File: config.mk
export PLATFORM = asap7
export DESIGN_NAME = jtkicker_romarb
export DESIGN_NICKNAME = d
export VERILOG_FILES = /design/src/rtl/jtkicker_pkg.sv /design/src/rtl/jtkicker_romarb_slot.sv /design/src/rtl/jtkicker_romarb.sv
export SDC_FILE = /design/constraint.sdc
export NUM_CORES = 1
export LEC_CHECK = 0
export BUFFER_PORTS_ARGS = -buffer_cell BUFx2_ASAP7_75t_R
export CELL_PAD_IN_SITES_DETAIL_PLACEMENT = 0
export CELL_PAD_IN_SITES_GLOBAL_PLACEMENT = 2
export CORE_MARGIN = 1.2
export CORE_UTILIZATION = 37
export CORNER = TC
export CTS_CLUSTER_DIAMETER = 20
export DETAILED_ROUTE_END_ITERATION = 8
export GPL_ROUTABILITY_DRIVEN = 0
export GPL_TIMING_DRIVEN = 0
export PLACE_DENSITY_LB_ADDON = 0.1
export SYNTH_ARGS = -nofsm -noshare
export SYNTH_HDL_FRONTEND = slang
export SYNTH_HIERARCHICAL = 1
export SYNTH_MINIMUM_KEEP_SIZE = 0
export SYNTH_SLANG_ARGS = --single-unit
File: constraint.sdc
# times in ps, capacitances in fF
create_clock -name clk -period 470 [get_ports clk]
set_clock_uncertainty 20 [all_clocks]
set_input_delay 0 -clock clk [delete_from_list [all_inputs] [get_ports clk]]
set_output_delay 0 -clock clk [all_outputs]
set_load 1 [all_outputs]
File: src/rtl/jtkicker_pkg.sv
// Shared types and defaults for the kicker ROM arbiter.
package jtkicker_pkg;

  // Which requester owns the SDRAM transaction in flight.
  typedef enum logic {
    GNT_SCR = 1'b0,
    GNT_OBJ = 1'b1
  } grantee_e;

  // Arbiter sequencing: pick a miss, wait for the controller to accept, wait for data.
  typedef enum logic [1:0] {
    IDLE      = 2'd0,
    WAIT_ACK  = 2'd1,
    WAIT_DATA = 2'd2
  } state_e;

  localparam int              DEF_SCR_AW     = 13;
  localparam int              DEF_OBJ_AW     = 14;
  localparam int              DEF_SDRAM_AW   = 22;
  localparam logic [21:0]     DEF_SCR_OFFSET = 22'h0;
  localparam logic [21:0]     DEF_OBJ_OFFSET = 22'h2000;

  // When both sides miss, serve whoever was not served last so neither starves.
  function automatic grantee_e pick_grantee(input logic miss_scr, input logic miss_obj,
                                            input grantee_e last);
    grantee_e g;
    if (miss_scr && miss_obj) begin
      if (last == GNT_SCR) g = GNT_OBJ;
      else                 g = GNT_SCR;
    end else if (miss_obj) begin
      g = GNT_OBJ;
    end else begin
      g = GNT_SCR;
    end
    return g;
  endfunction

endpackage

File: src/rtl/jtkicker_romarb_slot.sv
// One requester's word buffer: latched address, valid flag, data, hit and miss detection.
module jtkicker_romarb_slot
  import jtkicker_pkg::*;
#(
  parameter int AW = 13
) (
  input  logic          clk,
  input  logic          rst_n,
  input  logic          cs,
  input  logic [AW-1:0] addr,
  input  logic          busy,
  input  logic [AW-1:0] inflight_addr,
  input  logic          load,
  input  logic [31:0]   din,
  output logic [31:0]   data,
  output logic          ok,
  output logic          miss
);

  logic [AW-1:0] lat;
  logic          v;

  // ok compares against the live address so a stale word is never flagged, even for one cycle.
  assign ok   = cs & v & (addr == lat);
  // A fetch already under way for this exact address is not a new miss.
  assign miss = cs & ~ok & ~(busy & (addr == inflight_addr));

  // Accept returning data only if the requester still wants the address that was fetched.
  always_ff @(posedge clk or negedge rst_n) begin
    // NOTE: the data buffer is reset along with lat/v; it is a single word, and clearing it
    // keeps outputs deterministic out of reset instead of relying on ok to mask X.
    if (!rst_n) begin
      lat  <= '0;
      v    <= 1'b0;
      data <= '0;
    end else if (load && cs && (addr == inflight_addr)) begin
      // NOTE: non-blocking so lat, v and data all update from pre-edge values together.
      data <= din;
      lat  <= inflight_addr;
      v    <= 1'b1;
    end
  end

endmodule

File: src/rtl/jtkicker_romarb.sv
// Shares one SDRAM read port between the scroll and object ROM fetchers.
module jtkicker_romarb
  import jtkicker_pkg::*;
#(
  parameter int                  SCR_AW     = DEF_SCR_AW,
  parameter int                  OBJ_AW     = DEF_OBJ_AW,
  parameter int                  SDRAM_AW   = DEF_SDRAM_AW,
  parameter logic [SDRAM_AW-1:0] SCR_OFFSET = DEF_SCR_OFFSET,
  parameter logic [SDRAM_AW-1:0] OBJ_OFFSET = DEF_OBJ_OFFSET
) (
  input  logic                clk,
  input  logic                rst_n,
  input  logic [SCR_AW-1:0]   scr_addr,
  output logic [31:0]         scr_data,
  output logic                scr_ok,
  input  logic                obj_cs,
  input  logic [OBJ_AW-1:0]   obj_addr,
  output logic [31:0]         obj_data,
  output logic                obj_ok,
  output logic                sdram_req,
  output logic [SDRAM_AW-1:0] sdram_addr,
  input  logic                sdram_ack,
  input  logic                sdram_dst,
  input  logic [31:0]         sdram_data
);

  // Wide enough to hold either requester's address.
  localparam int IA_W = (SCR_AW > OBJ_AW) ? SCR_AW : OBJ_AW;

  state_e              state;
  grantee_e            gnt;
  grantee_e            last_grant;
  grantee_e            next_gnt;
  logic [IA_W-1:0]     inflight_addr;
  logic                miss_scr;
  logic                miss_obj;
  logic                load;
  logic                scr_busy;
  logic                obj_busy;
  logic [SDRAM_AW-1:0] scr_req_addr;
  logic [SDRAM_AW-1:0] obj_req_addr;

  assign scr_busy = (state != IDLE) && (gnt == GNT_SCR);
  assign obj_busy = (state != IDLE) && (gnt == GNT_OBJ);
  // ack and dst together in WAIT_ACK behave as ack then dst: the data is still taken.
  assign load     = ((state == WAIT_DATA) && sdram_dst) ||
                    ((state == WAIT_ACK) && sdram_ack && sdram_dst);
  assign next_gnt = pick_grantee(miss_scr, miss_obj, last_grant);

  // Region offset wraps silently modulo the SDRAM address space.
  assign scr_req_addr = SDRAM_AW'(scr_addr) + SCR_OFFSET;
  assign obj_req_addr = SDRAM_AW'(obj_addr) + OBJ_OFFSET;

  jtkicker_romarb_slot #(.AW(SCR_AW)) u_scr (
    .clk           (clk),
    .rst_n         (rst_n),
    .cs            (1'b1),
    .addr          (scr_addr),
    .busy          (scr_busy),
    .inflight_addr (inflight_addr[SCR_AW-1:0]),
    .load          (load && (gnt == GNT_SCR)),
    .din           (sdram_data),
    .data          (scr_data),
    .ok            (scr_ok),
    .miss          (miss_scr)
  );

  jtkicker_romarb_slot #(.AW(OBJ_AW)) u_obj (
    .clk           (clk),
    .rst_n         (rst_n),
    .cs            (obj_cs),
    .addr          (obj_addr),
    .busy          (obj_busy),
    .inflight_addr (inflight_addr[OBJ_AW-1:0]),
    .load          (load && (gnt == GNT_OBJ)),
    .din           (sdram_data),
    .data          (obj_data),
    .ok            (obj_ok),
    .miss          (miss_obj)
  );

  // Request sequencer: grant a miss, hold the request until ack, then wait for the data strobe.
  always_ff @(posedge clk or negedge rst_n) begin
    if (!rst_n) begin
      state         <= IDLE;
      sdram_req     <= 1'b0;
      sdram_addr    <= '0;
      inflight_addr <= '0;
      gnt           <= GNT_SCR;
      last_grant    <= GNT_OBJ;
    end else begin
      case (state)
        IDLE: begin
          // A stray dst here is ignored: only the miss lines matter.
          if (miss_scr || miss_obj) begin
            gnt        <= next_gnt;
            last_grant <= next_gnt;
            sdram_req  <= 1'b1;
            state      <= WAIT_ACK;
            if (next_gnt == GNT_OBJ) begin
              sdram_addr    <= obj_req_addr;
              inflight_addr <= IA_W'(obj_addr);
            end else begin
              sdram_addr    <= scr_req_addr;
              inflight_addr <= IA_W'(scr_addr);
            end
          end
        end
        WAIT_ACK: begin
          // Request stays up even if the requester moves on; the stale data is dropped later.
          if (sdram_ack) begin
            sdram_req <= 1'b0;
            if (sdram_dst) state <= IDLE;
            else           state <= WAIT_DATA;
          end
        end
        WAIT_DATA: begin
          if (sdram_dst) state <= IDLE;
        end
        default: begin
          state     <= IDLE;
          sdram_req <= 1'b0;
        end
      endcase
    end
  end

endmodule

==> results.md, run 1 <==
* Pin count of the biggest net entering global routing at 44
* Number of fill cells in the layout at about 1300
* Average cell area after synthesis at around 0.15 um2
* Switching share of power at 37.3%
* Maximum resistive drop on vdd at 2.66 mV
* Required time of the worst setup path at 511 ps
* Type of the setup path with the least slack: flop to flop
* Vias in the first global route at ~7600
* Sequential fraction of design power at 24.6%
* Number of sinks driven by the clock tree at around 110
* Routed via count divided by cell count at 6.23
* Wire length of the first global-routing pass at around 4000 um
* CTS H-Tree Depth at 4
* Warnings from Yosys at 34
* Die footprint at between 300 and 400 um2
* Buffering stage count on the worst path with inverters included at 4
* Clk root buf: BUFx4
* Number of pins with negative max-slew slack in the final report at 0
* Nets@finish at between 1000 and 1500
* Critical path startpoint category: flop
* Hold endpoint: inflight_addr[10]$_DFFE_PN0P_
* Routed Wire Length at 2730 um
* Row cnt at just under 60
* Reg-to-reg critical path startpoint: inflight_addr[3]$_DFFE_PN0P_
* Total of buffers placed on input and output ports at 145
* Worst-case register-to-register setup slack at 13 ps
* Unrepaired setup endpoints after global routing: no
* Cell breakdown of the critical path: INVx2 > XOR2x2 > OR4x1 > BUFx3 > OR5x1 > OA211x2 > NOR2x1 > OR3x1 > BUFx6f > BUFx12f > AOI21x1 > AOI22x1
* Std-Cell Core Area at between 200 and 250 um2
* Synth async-reset ratio at 100%
* Outcome: complete, no violations
* Floorplan die height at around 18 um
* Post-layout min period at ~460 ps
* Synth-to-layout area growth at 54.2%
* Worst max-slew margin expressed relative to the limit at about three quarters
* Static leakage at 126 nW
* TNS Setup at 0 ps
* Post-route M2 wirelength at approximately 1100 um
* Count of pins on the block boundary at around 150
* Type of the tightest min-delay check: input port to flop
* CP Capture Type: flop
* Count of inserted antenna diode cells at 0
* Wire length on M3 at roughly 1400 um
* Total number of vias at 8642
* Combinational share of power at 41.8%
* Initial core utilization at 37.6%
* Count of mapped cells out of synthesis at 629
* Clock-pin slew on the worst setup and hold paths at about 15 ps
* Number of instances on the worst hold path at 7
* WP data arrival at 498 ps
* Hold Startpoint: obj_addr[10]
* Worst-Skew Late Latency at 84 ps
* Count of max-cap constraint violations at 0
* Bufs on Longest Clock Path at 2
* Unique masters post-synth at 40
* Power Dens Cells at approximately 6700 nW/um2
* Number of search-and-repair iterations in the first detailed-routing pass at 4
* Die width at approximately 18 um
* CP delay by family, top: simple AND/OR/NAND/NOR gates
* Placed wire-length estimate at between 1500 and 2000 um
* Wire length per cell at between 1.5 and 2 um
* Fraction of power consumed by the clock network at between 30 and 40%
* Final Hold Viols at 0
* Slew at the pin closest to its max-slew limit at around 84 ps
* Total of flip-flops plus latches after synthesis at about 110
* DRC Markers at 0
* Initial DRC Count at between 150 and 200
* Final hold slack at a little under 4 ps
* Slowest cell on crit path: DFFASRHQNx1
* GRT Residual Overflow at 0
* CP max stage delay at between 60 and 70 ps
* Detail Route M4 WL at about 180 um
* Post-synth design cell area at about 93 um2
* Endpoint of the lowest-slack register-to-register path: inflight_addr[7]$_DFFE_PN0P_
* Ys flop type: DFFASRHQNx1
* Sequential element share of the synthesized area at about 46%
* Depth of the worst register-to-register path at 12
* Number of buffers inserted to repair setup after CTS at 0
* Fin crit share at ~100%
* Number of antenna-violating nets in the routed design at 0
* Ratio of cells with drive above 1 in the final layout at around 58%
* CTS tree: built
* Num CTS Buffers at 17
* Final setup viols at 0
* Net switching power figure at 0.358 mW
* Internal power summed over all cells at 0.602 mW
* Upper clock frequency limit at between 2 and 2.5 GHz
* Crit Path Max Fanout at 10
* Global-route usage over all layers at about 9.2%
-- power groups by stage --
| stage | clock network (mW) | logic [mW] | registers, mW |
|---|---|---|---|
| 5_1_grt | 0.337 | 0.419 | 0.238 |
| 2_1_floorplan | 0 | 0.271 | 0.235 |
| 3_3_place_gp | 0 | 0.351 | 0.237 |
| 3_5_place_dp | 0 | 0.355 | 0.237 |
| 4_1_cts | 0.326 | 0.379 | 0.233 |
| 6_report | 0.323 | 0.401 | 0.236 |
-- state kept, by name (all words and copies together), names as in the netlist, 2 cells and up --
register       flops
u_obj/lat         14
u_obj/data        32
u_scr/lat         13
u_scr/data        32
state              2
inflight_addr     14
-- cells in the mapped netlist (3+ instances only) --
library cell	number	area [um2]
BUFx3	14	1.22
BUFx4f	3	0.350
OR5x1	48	5.60
AND3x1	50	4.37
AO22x1	3	0.394
OR3x1	4	0.350
BUFx2	18	1.31
OAI22x1	4	0.583
AO21x2	39	3.98
INVx1	120	5.25
OR4x1	5	0.510
NOR2x1	5	0.437
OA22x2	3	0.437
OA21x2	49	5.00
NAND2x1	16	1.40
AND4x1	10	1.02
DFFASRHQNx1	113	42.8
AO21x1	9	0.787
XOR2x2	19	3.05
AOI22x1	14	2.04
TIEHIx1	3	0.131
AND2x2	4	0.350
BUFx12f	7	1.84
XNOR2x2	32	5.13
AOI21x1	13	1.52
BUFx6f	7	1.02
-- layout make-up --
class	count	area, um2	share of cell area [%]
flip-flops and latches	113	42.8	29.8
inverters	121	5.47	3.80
tie cells	122	5.34	3.71
well taps	116	3.38	2.35
plain buffers	50	5.92	4.12
clock buffers	22	4.07	2.83
repair buffers	492	36.9	25.6
clock inverters	10	0.933	0.649
multi-input cells	341	39.0	27.1
-- kinds of logic (layout without fill, tap and decap cells) --
kind of cell / count (synthesis) / after routing / share of synthesized area (%)
AO/OA/AOI/OAI: 143 / 143 / 17.3
XOR/XNOR: 51 / 51 / 8.77
buffers and inverters: 171 / 695 / 12.0
flip-flops: 113 / 113 / 45.9
other: 4 / 122 / 0.188
AND/OR/NAND/NOR: 147 / 147 / 15.8
-- worst max-delay path by stage --
| stage | from | to | slack, ps | cells after the start |
|---|---|---|---|---|
| after floorplan | inflight_addr[2]$_DFFE_PN0P_ | inflight_addr[2]$_DFFE_PN0P_ | 38 | 12 |
| after global placement | inflight_addr[3]$_DFFE_PN0P_ | inflight_addr[7]$_DFFE_PN0P_ | 3 | 12 |
| after detailed placement | inflight_addr[3]$_DFFE_PN0P_ | inflight_addr[7]$_DFFE_PN0P_ | 3 | 12 |
| after CTS | inflight_addr[3]$_DFFE_PN0P_ | inflight_addr[7]$_DFFE_PN0P_ | 4 | 12 |
| after global routing | inflight_addr[3]$_DFFE_PN0P_ | inflight_addr[8]$_DFFE_PN0P_ | 1 | 12 |
| final | inflight_addr[3]$_DFFE_PN0P_ | inflight_addr[7]$_DFFE_PN0P_ | 13 | 12 |
-- per-layer routing --
layer  vias to the layer above  track usage, %  share of wire (%)
M3                         487            18.4                 50
M4                         102            2.55                6.7
M2                        4783            21.6                 40
M5                           0            2.69                3.2
M6                           0               0                  0
M1                        3270               -                  -
M7                           -               0                  0
-- tightest hold or removal path, stage by stage --
cell and delay [ps]:
BUFx2 15, BUFx2 17, BUFx2 17, BUFx2 25, BUFx2 24, AOI21x1 11
AOI22x1 10
-- layout by cell type, fill, tap and decap left out, types with 9 or more instances in the layout --
cell and instances:
AND3x1 50, AND4x1 10, AO21x1 9, AO21x2 39
AOI21x1 13, AOI22x1 14, BUFx10 17, BUFx2 508
BUFx3 15, DFFASRHQNx1 113, INVx1 109, INVx2 12
NAND2x1 16, OA21x2 49, OR5x1 48, TIEHIx1 115
XNOR2x2 32, XOR2x2 19
-- what timing repair did --
item	CTS	global route
endpoints found under the hold margin	200	43
setup endpoints to repair	0	12
hold buffers	209	135
resized for setup	0	11
-- metrics by stage --
stage / worst slack (ps) / util (%) / area, um2 / std cells / total power, mW
5_1_grt: 1.31 / 58.0 / 144 / 1387 / 0.993
2_1_floorplan: 37.6 / - / 98.4 / 747 / 0.506
6_report: 12.7 / 58.0 / 144 / 1387 / 0.960
3_3_place_gp: 3.20 / 45.3 / 112 / 1008 / 0.588
4_1_cts: 3.73 / 54.0 / 134 / 1252 / 0.938
3_5_place_dp: 2.73 / 45.8 / 114 / 1011 / 0.592
No activity file was read; power rests on OpenSTA's default activity.
==> inputs of run 2 (changes only) <==
--- a/config.mk
+++ b/config.mk
@@ -8,6 +8,7 @@
 export BUFFER_PORTS_ARGS = -buffer_cell BUFx2_ASAP7_75t_R
 export CELL_PAD_IN_SITES_DETAIL_PLACEMENT = 0
 export CELL_PAD_IN_SITES_GLOBAL_PLACEMENT = 2
+export CORE_ASPECT_RATIO = 0.8
 export CORE_MARGIN = 1.2
 export CORE_UTILIZATION = 37
 export CORNER = TC
@@ -16,6 +17,7 @@
 export GPL_ROUTABILITY_DRIVEN = 0
 export GPL_TIMING_DRIVEN = 0
 export PLACE_DENSITY_LB_ADDON = 0.1
+export SLEW_MARGIN = 20
 export SYNTH_ARGS = -nofsm -noshare
 export SYNTH_HDL_FRONTEND = slang
 export SYNTH_HIERARCHICAL = 1
==> run 2 against run 1 <==
Flip-flop and latch count unchanged; hold slack got worse by 2.5 ps; sequential power about the same.
==> results.md, run 2 (synthesis results as in run 1) <==
* Outcome: complete, no violations
* Post-route M2 wirelength at 1060 um (-3.5%)
* Unrepaired setup endpoints after global routing: no
* Total of buffers placed on input and output ports at 145 (unchanged)
* Final setup viols at 0 (unchanged)
* Detail Route M4 WL at 216 um (+18%)
* Number of fill cells in the layout at 1323 (-0.68%)
* Placed inst area at 113 um2 (-0.58%)
* Type of the setup path with the least slack: flop to flop
* Pin count of the biggest net entering global routing at 47 (+6.8%)
* Vias in the first global route at 7674 (+0.63%)
* Ratio of cells with drive above 1 in the final layout at 58.2% (-0.13 points)
* Number of search-and-repair iterations in the first detailed-routing pass at 6 (+2)
* Floorplan die height at 16.6 um (-9.2%)
* Count of inserted antenna diode cells at 0 (unchanged)
* Row cnt at 52 (-10%)
* Post-layout min period at 453 ps (-3.80 ps)
* Wire length of the first global-routing pass at 3960 um (-1.1%)
* Num CTS Buffers at 17 (unchanged)
* Worst max-slew margin expressed relative to the limit at 48.8% (-25 points)
* CTS H-Tree Depth at 4 (unchanged)
* Bufs on Longest Clock Path at 2 (unchanged)
* Final worst setup slack at 16.5 ps (+3.80 ps)
* Placed wire-length estimate at 1830 um (+0.57%)
* Slew at the pin closest to its max-slew limit at 164 ps (+79.8 ps)
* Nets@finish at 1318 (-0.30%)
* Crit Path Max Fanout at 10 (unchanged)
* Clk root buf: BUFx4
* Number of buffers inserted to repair setup after CTS at 0 (unchanged)
* Wire length on M3 at 1330 um (-2.3%)
* Routed Wire Length at 2690 um (-1.6%)
* TNS Setup at 0 ps (unchanged)
* Number of sinks driven by the clock tree at 113 (unchanged)
* Total power after layout at 0.959 mW (-0.16%)
* Registers with the highest flip-flop counts: u_obj/data: 32 flops, u_scr/data: 32 flops
* DRC Markers at 0 (unchanged)
* Critical path startpoint category: flop
* Die footprint at 334 um2 (+0.14%)
* Static leakage at 126 nW (-0.56%)
* Global-route usage over all layers at 9.24% (about the same)
* Routed via count divided by cell count at 6.23 (about the same)
* Synth-to-layout area growth at 53.7%
* Upper clock frequency limit at 2.21 GHz (+0.84%)
* CTS tree: built
* Initial DRC Count at 150 (-13%)
* Final Hold Viols at 0 (unchanged)
* GRT Residual Overflow at 0 (unchanged)
* Wire length per cell at 1.96 um (-0.46%)
* Initial core utilization at 37.6% (about the same)
* Depth of the worst register-to-register path at 12 (unchanged)
* Fin crit share at 96.5% (-0.81 points)
* Power Dens Cells at 6690 nW/um2 (+0.18%)
* WP data arrival at 495 ps (-4 ps)
* Place WS at 6.86 ps (+4.13 ps)
* CP Capture Type: flop
* Worst-Skew Late Latency at 83 ps (about the same)
* Final standard cell utilization of the core at 57.8% (-0.23 points)
* Commonest non-fill, non-tap cells in the layout: 503 x BUFx2, 115 x TIEHIx1, 113 x DFFASRHQNx1
* Count of max-cap constraint violations at 0 (unchanged)
* Number of antenna-violating nets in the routed design at 0 (unchanged)
* Std-Cell Core Area at 248 um2 (about the same)
* Total number of vias at 8540 (-1.2%)
* Die width at 20.1 um (+10%)
* Type of the tightest min-delay check: input port to async pin
* Post-route cell area at 143 um2 (-0.33%)
* Most frequent standard cell in the layout excluding fill and tap cells: BUFx2
* Count of pins on the block boundary at 153 (unchanged)
* Clock-pin slew on the worst setup and hold paths at 16 ps (+2 ps)
* Required time of the worst setup path at 511 ps (about the same)
* Number of pins with negative max-slew slack in the final report at 0 (unchanged)
* Maximum resistive drop on vdd at 2.78 mV (+4.3%)
[run 2: path summary, 6_finish.rpt]
path	from	endpoint	slack, ps
worst min-delay path	rst_n	u_obj/data[15]$_DFFE_PN0P_	1
worst max register to register	inflight_addr[3]$_DFFE_PN0P_	inflight_addr[7]$_DFFE_PN0P_	17
worst max-delay path	inflight_addr[3]$_DFFE_PN0P_	inflight_addr[7]$_DFFE_PN0P_	17
min in group clk	obj_addr[6]	inflight_addr[6]$_DFFE_PN0P_	3
max in group asynchronous	rst_n	last_grant$_DFFE_PN1P_	284
worst min register to register	inflight_addr[5]$_DFFE_PN0P_	inflight_addr[5]$_DFFE_PN0P_	36
[run 2: critical path, stage by stage (launching register included)]
cell and delay [ps]:
DFFASRHQNx1 67, INVx2 28, XOR2x2 31, OR4x1 41
BUFx3 30, OR5x1 44, OA211x2 44, NOR2x1 21
OR3x1 24, BUFx6f 22, BUFx12f 22, AOI21x1 13
AOI22x1 16
[run 2: report_power, final]
| group | internal, mW | switching, mW | leakage, nW |
|---|---|---|---|
| Combinational | 0.201 | 0.202 | 102 |
| Clock | 0.179 | 0.141 | 7.06 |
| Sequential | 0.214 | 0.0217 | 16.7 |
[run 2: timing repair]
item	CTS	global route
hold buffers	208	133
gates resized for setup	0	11
setup endpoints to repair	0	13
endpoints found under the hold margin	200	44
[run 2: layout make-up]
cell class | instances | area [um2] | share of cell area [%]
Tie cell | 122 | 5.34 | 3.72
Inverter | 121 | 5.47 | 3.82
Clock inverter | 13 | 1.65 | 1.15
Tap cell | 104 | 3.03 | 2.12
Timing Repair Buffer | 488 | 36.3 | 25.4
Clock buffer | 19 | 3.75 | 2.61
Sequential cell | 113 | 42.8 | 29.9
Multi-Input combinational cell | 341 | 39.0 | 27.2
Buffer | 50 | 5.92 | 4.13
[run 2: per-layer routing]
layer / vias to the layer above / track usage, % / share of wire [%]
M1: 3262 / - / -
M2: 4696 / 21.0 / 39
M3: 481 / 18.8 / 50
M4: 101 / 2.73 / 8.0
M5: 0 / 2.66 / 3.0
M6: 0 / 0 / 0
M7: - / 0 / 0
[run 2: through the flow]
stage	hold slack, ps	instances
after floorplan	-46.7	747
after global placement	11.0	996
after detailed placement	-1.56	998
after CTS	-71.6	1238
after global routing	0.888	1371
final	1.31	1371
==> inputs of run 3 (changes only) <==
--- a/config.mk
+++ b/config.mk
@@ -10,13 +10,13 @@
 export CELL_PAD_IN_SITES_GLOBAL_PLACEMENT = 2
 export CORE_ASPECT_RATIO = 0.8
 export CORE_MARGIN = 1.2
-export CORE_UTILIZATION = 37
+export CORE_UTILIZATION = 34
 export CORNER = TC
 export CTS_CLUSTER_DIAMETER = 20
 export DETAILED_ROUTE_END_ITERATION = 8
 export GPL_ROUTABILITY_DRIVEN = 0
 export GPL_TIMING_DRIVEN = 0
-export PLACE_DENSITY_LB_ADDON = 0.1
+export PLACE_DENSITY = 0.77
 export SLEW_MARGIN = 20
 export SYNTH_ARGS = -nofsm -noshare
 export SYNTH_HDL_FRONTEND = slang
==> constraint.sdc (replaced) <==
# times in ps, capacitances in fF
create_clock -name clk -period 390 [get_ports clk]
set_clock_uncertainty 20 [all_clocks]
set_input_delay 0 -clock clk [delete_from_list [all_inputs] [get_ports clk]]
set_output_delay 0 -clock clk [all_outputs]
set_load 1 [all_outputs]
==> run 3 against run 2 <==
The flow now finishes with violations (setup timing); largest power group unchanged; combinational power is 60% higher; worst setup slack worse by 37 ps; via count is 3.0% higher; cell count is 3.2% higher; power is 38% higher; global-route usage is 0.10 points lower; clock-buffer cell count is 7 higher.
==> results.md, run 3 (synthesis results as in run 1) <==
* Outcome: finished, violations left
* Failing checks: setup timing
* Floorplan die height at 17.2 um (+3.7%)
* WP data arrival at 453 ps (-42 ps)
* CP Capture Type: flop
* Ratio of cells with drive above 1 in the final layout at 59.8% (+1.6 points)
* Depth of the worst register-to-register path at 14 (+2)
* Dpl cells at 1002 (+0.40%)
* Critical path startpoint category: flop
* Routed via count divided by cell count at 6.22 (-0.16%)
* Row cnt at 54 (+3.8%)
* Std-Cell Core Area at 269 um2 (+8.6%)
* Worst-Skew Late Latency at 84 ps (about the same)
* CP max stage delay at 63 ps (-4 ps)
* Final hold slack at 2.54 ps (+1.23 ps)
* Wire length per cell at 2.00 um (+1.8%)
* Commonest non-fill, non-tap cells in the layout: 479 x BUFx2, 115 x TIEHIx1, 113 x DFFASRHQNx1
* Bufs on Longest Clock Path at 2 (unchanged)
* Registers with the highest flip-flop counts: u_obj/data: 32 flops, u_scr/data: 32 flops
* Slowest cell on crit path: DFFASRHQNx1
* Unrepaired setup endpoints after global routing: yes
* Upper clock frequency limit at 2.43 GHz (+10%)
* Required time of the worst setup path at 432 ps (-79 ps)
* Number of sinks driven by the clock tree at 113 (unchanged)
* Synth-to-layout area growth at 58.6%
* Most frequent standard cell in the layout excluding fill and tap cells: BUFx2
* Highest metal layer used by the detailed router: M5
* Type of the setup path with the least slack: flop to flop
* Area occupied by registers at 42.8 um2 (unchanged)
* Fin crit share at 105% (+8.8 points)
* Worst max-slew margin expressed relative to the limit at 52.6% (+3.8 points)
* Final Hold Viols at 0 (unchanged)
* DRC Markers at 0 (unchanged)
* Total number of vias at 8800 (+3.0%)
* CTS H-Tree Depth at 4 (unchanged)
* Static leakage at 131 nW (+4.5%)
* Worst-case register-to-register setup slack at -21 ps (-37 ps)
* Number of search-and-repair iterations in the first detailed-routing pass at 5 (-1)
* Power Dens Cells at 8980 nW/um2 (+34%)
* Cell breakdown of the critical path: INVx2 > BUFx3 > BUFx6f > XNOR2x2 > AND4x1 > AND4x2 > BUFx12f > AOI211x1 > NOR2x1 > OR3x1 > BUFx6f > BUFx12f > AOI21x1 > AOI22x1
* Count of inserted antenna diode cells at 0 (unchanged)
* GRT Residual Overflow at 0 (unchanged)
* Clk root buf: BUFx4
* Total of buffers placed on input and output ports at 145 (unchanged)
* Multi-input gate area in the final layout at 39.0 um2 (+0.15%)
* Placed wire-length estimate at 1850 um (+1.0%)
* Wire length of the first global-routing pass at 4180 um (+5.5%)
* Detail Route M4 WL at 230 um (+6.5%)
* Post-route cell area at 148 um2 (+3.2%)
* Global-route usage over all layers at 9.14% (-0.10 points)
* Routed Wire Length at 2830 um (+5.1%)
* Placed inst area at 113 um2 (+0.25%)
* TNS Setup at -295 ps (-295 ps)
* Crit Path Max Fanout at 7 (-3)
* Reg-to-reg critical path startpoint: inflight_addr[10]$_DFFE_PN0P_
* Num CTS Buffers at 17 (unchanged)
* Total power after layout at 1.33 mW (+38%)
* Die width at 20.9 um (+3.8%)
* Final cell count without fillers at 1415 (+3.2%)
* Count of max-cap constraint violations at 0 (unchanged)
* Pin count of the biggest net entering global routing at 44 (-6.4%)
* Final worst setup slack at -20.8 ps (-37.3 ps)
* Die footprint at 360 um2 (+7.6%)
* Vias in the first global route at 7782 (+1.4%)
* Maximum resistive drop on vdd at 3.59 mV (+29%)
* Post-route M2 wirelength at 1180 um (+11%)
* Type of the tightest min-delay check: input port to async pin
* Final setup viols at 18 (+18)
* Number of fill cells in the layout at 1455 (+10%)
* Post-layout min period at 411 ps (-42.7 ps)
* Wire length on M3 at 1350 um (+0.90%)
* Initial core utilization at 34.6% (-3.0 points)
* Nets@finish at 1358 (+3.0%)
* Number of pins with negative max-slew slack in the final report at 0 (unchanged)
* Number of antenna-violating nets in the routed design at 0 (unchanged)
* Slew at the pin closest to its max-slew limit at 152 ps (-12.1 ps)
* Endpoint of the lowest-slack register-to-register path: inflight_addr[8]$_DFFE_PN0P_
* Clock-pin slew on the worst setup and hold paths at 14 ps (-2 ps)
* CTS tree: built
* Initial DRC Count at 224 (+49%)
* Count of pins on the block boundary at 153 (unchanged)
-- run 3: stage by stage --
stage	setup WS (ps)	utilization, %
4_1_cts	-30.3	51.6
5_1_grt	-29.4	54.9
6_report	-20.8	54.9
3_3_place_gp	-62.7	41.7
2_1_floorplan	-33.1	-
3_5_place_dp	-61.2	42.0
-- run 3: cell type report --
| class | count | area share [%] |
|---|---|---|
| Tie cell | 122 | 3.61 |
| Multi-Input combinational cell | 341 | 26.4 |
| Inverter | 121 | 3.73 |
| Tap cell | 108 | 2.13 |
| Clock buffer | 26 | 3.21 |
| Timing Repair Buffer | 532 | 27.9 |
| Buffer | 46 | 3.75 |
| Sequential cell | 113 | 29.0 |
| Clock inverter | 6 | 0.335 |
-- run 3: power breakdown --
part           switching [mW]  internal (mW)  leakage, nW  total, mW
clock network           0.149          0.253         7.50      0.401
logic                   0.282          0.363          107      0.645
registers              0.0228          0.259         16.7      0.281
-- run 3: worst max path at each step --
stage	from	endpoint	cells after the start
2_1_floorplan	inflight_addr[0]$_DFFE_PN0P_	inflight_addr[5]$_DFFE_PN0P_	12
3_3_place_gp	inflight_addr[3]$_DFFE_PN0P_	inflight_addr[8]$_DFFE_PN0P_	12
3_5_place_dp	inflight_addr[3]$_DFFE_PN0P_	inflight_addr[8]$_DFFE_PN0P_	12
4_1_cts	inflight_addr[12]$_DFFE_PN0P_	inflight_addr[10]$_DFFE_PN0P_	12
5_1_grt	inflight_addr[8]$_DFFE_PN0P_	inflight_addr[9]$_DFFE_PN0P_	11
6_report	inflight_addr[10]$_DFFE_PN0P_	inflight_addr[8]$_DFFE_PN0P_	14
-- run 3: timing repair --
action | CTS | global route
cloned | 2 | 0
resized for setup | 14 | 10
setup buffers | 47 | 25
endpoints found under the hold margin | 158 | 13
endpoints found under the setup margin | 18 | 71
hold buffers | 217 | 97
pin swaps | 8 | 17
-- run 3: critical path, delay by kind of cell (launching register included) --
family / cells / cell delay (ps)
flip-flops: 1 / 63
XOR/XNOR: 1 / 27
AO/OA/AOI/OAI: 3 / 48
buffers and inverters: 6 / 116
AND/OR/NAND/NOR: 4 / 109
-- run 3: per-layer routing --
metal	up-vias	track usage, %
M2	4857	22.2
M7	-	0
M6	0	0
M3	508	17.8
M5	0	2.18
M4	93	2.49
M1	3342	-
